--- src/rtl/handshake_arbiter_if.sv ---
// Requester-facing and channel-facing signals of the handshake arbiter.
// slave is the arbiter's view; master is the view of whoever drives requests and send_s.
interface handshake_arbiter_if #(
  parameter int WIDTH   = 7,
  parameter int NUM_REQ = 4,
  parameter int ID_W    = (NUM_REQ > 1) ? $clog2(NUM_REQ) : 1
) ();
  logic [NUM_REQ-1:0]       req_valid_s;
  logic [NUM_REQ*WIDTH-1:0] req_data_s;
  logic [NUM_REQ-1:0]       req_ready_s;
  logic [NUM_REQ-1:0]       done_s;
  logic                     send_s;
  logic                     new_data_s;
  logic [WIDTH-1:0]         data_in_s;
  logic [ID_W-1:0]          grant_id_s;
  logic                     busy_s;
  logic                     error_s;

  modport master (
    output req_valid_s, req_data_s, send_s,
    input  req_ready_s, done_s, new_data_s, data_in_s, grant_id_s, busy_s, error_s
  );

  modport slave (
    input  req_valid_s, req_data_s, send_s,
    output req_ready_s, done_s, new_data_s, data_in_s, grant_id_s, busy_s, error_s
  );
endinterface

--- src/rtl/handshake_arbiter.sv ---
// Round-robin arbiter sharing one handshake CDC channel among NUM_REQ requesters.
// Follows each crossing through send_s and raises a sticky error if send_s never falls.
module handshake_arbiter_lane (
  input  logic clk_s,
  input  logic reset_s,
  input  logic ready_d,
  input  logic done_d,
  output logic ready_q,
  output logic done_q
);
  always_ff @(posedge clk_s) begin
    if (!reset_s) begin
      ready_q <= 1'b0;
      done_q  <= 1'b0;
    end else begin
      ready_q <= ready_d;
      done_q  <= done_d;
    end
  end
endmodule

module handshake_arbiter #(
  parameter int WIDTH   = 7,
  parameter int NUM_REQ = 4,
  parameter int TIMEOUT = 16,
  parameter int ID_W    = (NUM_REQ > 1) ? $clog2(NUM_REQ) : 1
) (
  input logic                clk_s,
  input logic                reset_s,
  handshake_arbiter_if.slave bus
);
  localparam int CNT_W = $clog2(TIMEOUT);

  typedef enum logic [1:0] {IDLE, WAIT_LOW, WAIT_HIGH} state_t;

  state_t                        state_q, state_d;
  logic [ID_W-1:0]               ptr_q, ptr_d, gid_q, gid_d, win_id;
  logic                          win_vld;
  logic [CNT_W-1:0]              cnt_q, cnt_d;
  logic [WIDTH-1:0]              data_q, data_d;
  logic                          new_q, new_d, busy_q, busy_d, err_q, err_d;
  logic [NUM_REQ-1:0]            rdy_d, rdy_q, done_d, done_q;
  logic [NUM_REQ-1:0][WIDTH-1:0] req_data;

  assign req_data = bus.req_data_s;

  // Scan downward so the last hit is the one closest to ptr.
  always_comb begin
    logic [ID_W:0] idx;
    win_vld = 1'b0;
    win_id  = '0;
    idx     = '0;
    for (int k = NUM_REQ - 1; k >= 0; k--) begin
      idx = {1'b0, ptr_q} + (ID_W+1)'(k);
      if (idx >= (ID_W+1)'(NUM_REQ)) idx = idx - (ID_W+1)'(NUM_REQ);
      if (bus.req_valid_s[idx[ID_W-1:0]]) begin
        win_vld = 1'b1;
        win_id  = idx[ID_W-1:0];
      end
    end
  end

  always_comb begin
    state_d = state_q;
    ptr_d   = ptr_q;
    cnt_d   = cnt_q;
    data_d  = data_q;
    gid_d   = gid_q;
    busy_d  = busy_q;
    err_d   = err_q;
    new_d   = 1'b0;
    rdy_d   = '0;
    done_d  = '0;
    case (state_q)
      IDLE: begin
        if (bus.send_s && win_vld) begin
          data_d         = req_data[win_id];
          new_d          = 1'b1;
          rdy_d[win_id]  = 1'b1;
          gid_d          = win_id;
          busy_d         = 1'b1;
          ptr_d          = (win_id == ID_W'(NUM_REQ - 1)) ? '0 : win_id + 1'b1;
          cnt_d          = '0;
          state_d        = WAIT_LOW;
        end
      end
      WAIT_LOW: begin
        if (!bus.send_s) begin
          cnt_d   = '0;
          state_d = WAIT_HIGH;
        end else if (cnt_q == CNT_W'(TIMEOUT - 1)) begin
          // Channel never took the word: abort without a completion pulse.
          err_d   = 1'b1;
          busy_d  = 1'b0;
          cnt_d   = '0;
          state_d = IDLE;
        end else begin
          cnt_d = cnt_q + 1'b1;
        end
      end
      WAIT_HIGH: begin
        if (bus.send_s) begin
          done_d[gid_q] = 1'b1;
          busy_d        = 1'b0;
          state_d       = IDLE;
        end
      end
      default: state_d = IDLE;
    endcase
  end

  always_ff @(posedge clk_s) begin
    if (!reset_s) begin
      state_q <= IDLE;
      ptr_q   <= '0;
      cnt_q   <= '0;
      data_q  <= '0;
      gid_q   <= '0;
      new_q   <= 1'b0;
      busy_q  <= 1'b0;
      err_q   <= 1'b0;
    end else begin
      state_q <= state_d;
      ptr_q   <= ptr_d;
      cnt_q   <= cnt_d;
      data_q  <= data_d;
      gid_q   <= gid_d;
      new_q   <= new_d;
      busy_q  <= busy_d;
      err_q   <= err_d;
    end
  end

  for (genvar i = 0; i < NUM_REQ; i++) begin : g_lane
    handshake_arbiter_lane u_lane (
      .clk_s   (clk_s),
      .reset_s (reset_s),
      .ready_d (rdy_d[i]),
      .done_d  (done_d[i]),
      .ready_q (rdy_q[i]),
      .done_q  (done_q[i])
    );
  end

  assign bus.req_ready_s = rdy_q;
  assign bus.done_s      = done_q;
  assign bus.new_data_s  = new_q;
  assign bus.data_in_s   = data_q;
  assign bus.grant_id_s  = gid_q;
  assign bus.busy_s      = busy_q;
  assign bus.error_s     = err_q;
endmodule

--- src/flat_wrapper.sv ---
// flat-port wrapper written by rule: the top's interface ports become plain ports
module handshake_arbiter_flat 
#(
  parameter int WIDTH   = 7,
  parameter int NUM_REQ = 4,
  parameter int TIMEOUT = 16,
  parameter int ID_W    = (NUM_REQ > 1) ? $clog2(NUM_REQ) : 1
)
  (clk_s, reset_s, bus_req_valid_s, bus_req_data_s, bus_send_s, bus_req_ready_s, bus_done_s, bus_new_data_s, bus_data_in_s, bus_grant_id_s, bus_busy_s, bus_error_s);
  handshake_arbiter_if #(.WIDTH(WIDTH), .NUM_REQ(NUM_REQ), .ID_W(ID_W)) bus_i ();
  input logic clk_s;
  input logic reset_s;
  input wire logic [$bits(bus_i.req_valid_s)-1:0] bus_req_valid_s;
  input wire logic [$bits(bus_i.req_data_s)-1:0] bus_req_data_s;
  input wire logic [$bits(bus_i.send_s)-1:0] bus_send_s;
  output wire logic [$bits(bus_i.req_ready_s)-1:0] bus_req_ready_s;
  output wire logic [$bits(bus_i.done_s)-1:0] bus_done_s;
  output wire logic [$bits(bus_i.new_data_s)-1:0] bus_new_data_s;
  output wire logic [$bits(bus_i.data_in_s)-1:0] bus_data_in_s;
  output wire logic [$bits(bus_i.grant_id_s)-1:0] bus_grant_id_s;
  output wire logic [$bits(bus_i.busy_s)-1:0] bus_busy_s;
  output wire logic [$bits(bus_i.error_s)-1:0] bus_error_s;
  assign bus_i.req_valid_s = bus_req_valid_s;
  assign bus_i.req_data_s = bus_req_data_s;
  assign bus_i.send_s = bus_send_s;
  assign bus_req_ready_s = bus_i.req_ready_s;
  assign bus_done_s = bus_i.done_s;
  assign bus_new_data_s = bus_i.new_data_s;
  assign bus_data_in_s = bus_i.data_in_s;
  assign bus_grant_id_s = bus_i.grant_id_s;
  assign bus_busy_s = bus_i.busy_s;
  assign bus_error_s = bus_i.error_s;
  handshake_arbiter #(.WIDTH(WIDTH), .NUM_REQ(NUM_REQ), .TIMEOUT(TIMEOUT), .ID_W(ID_W)) u_core (.clk_s(clk_s), .reset_s(reset_s), .bus(bus_i));
endmodule
--- config.mk ---
export PLATFORM = asap7
export DESIGN_NAME = handshake_arbiter_flat
export DESIGN_NICKNAME = d
export VERILOG_FILES = /design/src/rtl/handshake_arbiter_if.sv /design/src/rtl/handshake_arbiter.sv /design/src/flat_wrapper.sv
export SDC_FILE = /design/constraint.sdc
export NUM_CORES = 1
export LEC_CHECK = 0
export ABC_AREA = 1
export BUFFER_PORTS_ARGS = -buffer_cell BUFx4_ASAP7_75t_R
export CELL_PAD_IN_SITES_DETAIL_PLACEMENT = 1
export CELL_PAD_IN_SITES_GLOBAL_PLACEMENT = 1
export CORE_MARGIN = 0.75
export CORE_UTILIZATION = 30
export CORNER = BC
export CTS_CLUSTER_SIZE = 30
export DETAILED_ROUTE_END_ITERATION = 16
export PLACE_DENSITY_LB_ADDON = 0.2
export SKIP_CTS_REPAIR_TIMING = 1
export SLEW_MARGIN = 20
export SYNTH_ARGS = -nofsm -noshare
export SYNTH_HDL_FRONTEND = slang
export SYNTH_SLANG_ARGS = --single-unit
--- constraint.sdc ---
# times in ps, capacitances in fF
create_clock -name clk_s -period 580 [get_ports clk_s]
set_clock_uncertainty 10 [all_clocks]
set_input_delay 0 -clock clk_s [delete_from_list [all_inputs] [get_ports clk_s]]
set_output_delay 0 -clock clk_s [all_outputs]
set_load 3 [all_outputs]
**Word level (Yosys, flattened, before mapping)**

Index checks and enable logic that the tools add are counted.

- Flip-flop bits (word level): 28
- Input port bits: 35
- Output and inout port bits: 20
- Word-level logic and storage cells: 102

- Add/subtract/negate cells: 9
- Magnitude comparators: 12
- Eq/ne operators: 9
- Mux-type cells: 42
- Reductions and logical operators: 14

Operators by type and width:

| cell | number |
|---|---|
| $mux 2 | 13 |
| $lt 2x3->1 const B | 6 |
| $mux 1 | 15 |
| $bmux 7 s2 | 1 |
| $mux 4 | 3 |
| $reduce_and 3->1 | 4 |
| $ge 3x3->1 const B | 3 |
| $bmux 1 s2 | 4 |
| $pmux 4 s2 | 1 |
| $sub 2x1->2 const B | 4 |
| $mux 7 | 1 |
| $add 2x2->3 const B | 2 |
| $pmux 2 s3 | 1 |
| $reduce_and 2->1 | 3 |
| $reduce_and 5->1 | 1 |
| $add 4x1->4 const B | 1 |
| $demux 1 s2 | 2 |
| $eq 2x2->1 const B | 2 |
| $eq 4x4->1 const B | 1 |
| $ge 2x1->1 const B | 2 |
| $ne 2x1->1 const B | 2 |
| $ne 2x2->1 const B | 2 |
| $add 2x1->3 const B | 1 |
| $ge 2x3->1 const B | 1 |
| 8 further kinds | 10 |

**Logic depth before layout (Yosys ltp)**

- Depth after elaboration: 13
- Gate-level depth with buffers: 14
- Gate-level depth less buffers: 12

**Hierarchy**

A second synthesis with hierarchy kept.

- Cell total of the unflattened synthesis: 235
- Area total of the unflattened synthesis: 27.367 sq um

By module, submodules not included:

| module | instances | cells an instance | area an instance (sq um) | seq. area each (sq um) |
|---|---|---|---|---|
| handshake_arbiter | 1 | 211 | 23.518 | 5.832 |
| handshake_arbiter_lane | 4 | 6 | 0.962 | 0.583 |

**Worst setup path after synthesis**

Ideal clock, no wire load.

- Path type: register to register
- From: register u_core.ptr_q[0]
- To: register u_core.data_q[0] (netlist: u_core.bus.data_in_s[0])
- Setup time: 15.3 ps
- Arrival time: 221.9 ps
- Required time: 554.7 ps
- Setup slack: 332.8 ps
- Cell stages (with the launch flop): 13
- Path buffers: 2
- Period minus slack after synthesis: 247.2 ps
- Cells stage by stage: DFFHQNx1 > BUFx12f > NOR2x1 > OAI21x1 > NAND2x1 > OAI21x1 > NAND2x1 > OAI21x1 > BUFx12f > NAND2x2 > AOI21x1 > NOR2x1 > AOI21x1

- Longest elaborated chain between the ends: 11
- Elaborated cells between the ends (all ways): 35
- Classes of those cells: 7 x add/sub; 4 x order compare; 22 x mux; 2 x reduce/logical

RTL lines:

| item | RTL line | RTL |
|---|---|---|
| from (decl) | handshake_arbiter.sv:37 | `logic [ID_W-1:0] ptr_q, ptr_d, gid_q, gid_d, win_id;` |
| from (signal assigned) | handshake_arbiter.sv:124 | `ptr_q <= ptr_d;` |
| $add 2x2->3 | handshake_arbiter.sv:54 | `idx = {1'b0, ptr_q} + (ID_W+1)'(k);` |
| $ge 3x3->1 or $sub 2x1->2 (tied branches) | handshake_arbiter.sv:55 | `if (idx >= (ID_W+1)'(NUM_REQ)) idx = idx - (ID_W+1)'(NUM_REQ);` |
| $mux 2 | handshake_arbiter.sv:55 |  |
| $bmux 1 s2 | handshake_arbiter.sv:56 | `if (bus.req_valid_s[idx[ID_W-1:0]]) begin` |
| $mux 1 (implied by the code) | handshake_arbiter.sv:56 |  |
| $mux 2 or $mux 1 (tied branches) (4 in a row) | handshake_arbiter.sv:56 |  |
| $bmux 7 s2 or $logic_and 1x1->1 (tied branches) | handshake_arbiter.sv:77, handshake_arbiter.sv:76 |  |
| $mux 7 (implied by the code) or $reduce_and 2->1 (tied branches) | - |  |
| to (signal assigned) | handshake_arbiter.sv:126 | `data_q <= data_d;` |
| to (decl) | handshake_arbiter.sv:40 | `logic [WIDTH-1:0] data_q, data_d;` |

Several ways; a longest one is shown, not always the timed one. The select of a mux whose other input is x is not followed.
A chain may end at the register's enable or synchronous reset.

**Worst setup path after layout**

- From: register u_core.ptr_q[0]
- To: register u_core.data_q[1] (netlist: u_core.bus.data_in_s[1])

The elaborated chain is that of the path after synthesis.

==> impl_results.md <==
* Async SR Flop Fraction at 0%
* Overflow after GRT at 0
* Overall via count from detail_route at 2035
* Dominant cells by area after synthesis: DFFHQNx1, AOI21x1, NAND2x1
* Vias in the first global route at 1986
* Data required, critical path at 602 ps
* Final worst path period share at 63.3%
* RSZ-0062 raised after global routing: false
* Clk sinks at 28
* Commonest cells in the synthesized netlist: INVx1, NAND2x1, AOI21x1
* Final Instance Area at 36.7 µm²
* Reg2Reg Depth at 13
* Synth unique cells at 24
* CTS Buffer Depth at 2
* Max-Cap Viols at 0
* Post-Syn Area at 27.3 µm²
* First-pass GRT wire length at 829 µm
* CTS tree: built
* Clock root buffer: BUFx2
* DR DRC count at 0
* Count leader, synth: INVx1
* Synth Warn # at 1
* Dpl hpwl at 413 µm
* CP Capture Type: register
* Area delta synth->final at 34.5%
* VDD IR max at 2.52 mV
* Post-DP Area at 33.2 µm²
* Worst hold margin at 2.78 ps
* Synth area leader: DFFHQNx1
* Min Tclk post-route at 367 ps
* Die Width at 11.0 µm
* Worst setup margin at 213 ps
* Port bufs at 54
* Row count at 35
* WL per Instance at 1.33 µm
* Status: finished, final reports clean
* Worst hold path depth at 5
* Max Fclk at 2720 MHz
* Total track usage at 5.23%
* Reg clk slew, reported paths at 36 ps
* I/O Pins at 55
* TritonCTS buffer count at 3
* Routed WL at 522 µm
* Largest net degree at the start of global routing at 18
* H-tree depth at 1
* Top-area cell type share of the netlist area at 29.9%
* Leakage at 0.0223 µW
* Starting density of the core at 30.4%
* Hold Path Class: input port to register
* Nets at 358
* Core area at 89.8 µm²
* Ys flop type: DFFHQNx1
* Cell count after synthesis at 237
* Pwr Density at 10500 mW/mm²
* Pins Over Slew Limit at 0
* Place WS at 245 ps
* Share of layout cells above drive strength 1 at 40.7%
* Syn Nets at 272
* Setup TNS at 0 ps
* RD Place Congestion at 0.497
* Worst rel slew slack at 49.0%
* Slew @ Worst Pin at 163 ps
* Avg Inst Size Synth at 0.115 µm²
* Skew-Pair Late Insertion Delay at 39 ps
* CP arrival at 389 ps
* CP max FO at 17
* ANT cells at 0
* Initial DRC count at 31
* Via/cell ratio at 5.19
* Sequential share of the synthesized area at 29.9%
* Vert. Die Dim at 11.0 µm
* Critical path startpoint category: register
* Die area at 122 µm²
* Final hold viol count at 0
* Routed Antenna Nets at 0
* Core Util, Final at 40.9%
* Setup Crit Path Kind: register to register
* TritonRoute pass-1 iters at 2
* Number of setup violations in the final report at 0
* Seq cells post-synth at 28
-- final cells by class --
type	instances	area [µm²]
flip-flops and latches	28	8.16
clock buffers	4	0.335
multi-input cells	151	15.5
inverters	42	1.97
repair buffers	97	8.65
fillers	602	53.1
well taps	70	2.04
-- path summary, 6_finish.rpt --
kind | startpoint | endpoint | slack (ps)
max | u_core.ptr_q[0] | u_core.bus.data_in_s[1] | 213
max reg2reg | u_core.ptr_q[0] | u_core.bus.data_in_s[1] | 213
min | bus_send_s | u_core.bus.busy_s | 3
min reg2reg | u_core.bus.grant_id_s[0] | u_core.g_lane[0].u_lane.done_q | 31
-- state kept, by name (all words and copies together) (netlist names), 2 cells and up --
signal,flops
u_core.bus.data_in_s,7
u_core.cnt_q,4
u_core.g_lane.u_lane.done_q,4
u_core.g_lane.u_lane.ready_q,4
u_core.bus.grant_id_s,2
u_core.ptr_q,2
u_core.state_q,2
-- metal layers --
layer	track usage [%]	up-vias	wire length, µm
M4	1.12	34	26
M6	0	0	0
M3	11.0	68	254
M2	11.1	1033	216
M5	2.02	0	24
M7	0	-	0
M1	-	900	-
-- critical path: stages (launching register included) --
cell and delay (ps):
DFFHQNx1 91, NOR2x1 35, OAI21x1 23, NAND2x1 13, OAI21x1 15, NAND2x1 9
OAI21x1 73, NAND2x1 16, AOI21x1 10, BUFx2 17, NOR2x1 6, BUFx2 15
AOI21x1 8, BUFx2 15
-- placed cells by master (no fill, tap or decap) --
master    instances
AND2x2            8
AND2x4            1
AND3x1           12
AO21x1           15
AOI211x1          1
AOI21x1          29
BUFx2            46
BUFx4            54
BUFx4f            1
DFFHQNx1         28
INVx1            39
INVx2             2
INVx8             1
NAND2x1          33
NAND2x2           8
NAND3x1           1
NOR2x1           21
NOR2x2            2
NOR3x1            1
OA211x2           4
OA21x2            4
OAI21x1           9
XNOR2x1           1
XOR2x1            1
-- logic make-up (layout without fill, tap and decap cells) --
kind of cell / Yosys count / in the layout / synth area share (%)
simple gates: 87 / 87 / 30.8
compound gates: 62 / 62 / 24.9
buf+inv: 58 / 143 / 13.1
flops: 28 / 28 / 29.9
xor+xnor: 2 / 2 / 1.28
-- metrics by stage --
| stage | power, µW | cells |
|---|---|---|
| detailed placement | 325 | 345 |
| floorplan | 299 | 237 |
| CTS | 357 | 349 |
| global placement | 325 | 345 |
| finish | 385 | 392 |
| global route | 403 | 392 |
-- report_power, final --
group          leakage, µW  internal [µW]  switching [µW]  total, µW
sequential         0.00456           88.2            11.8        100
combinational       0.0175            109             143        251
clock             0.000217           11.3            22.7       34.0
total               0.0223            208             177        385
No activity file was read; power rests on OpenSTA's default activity.
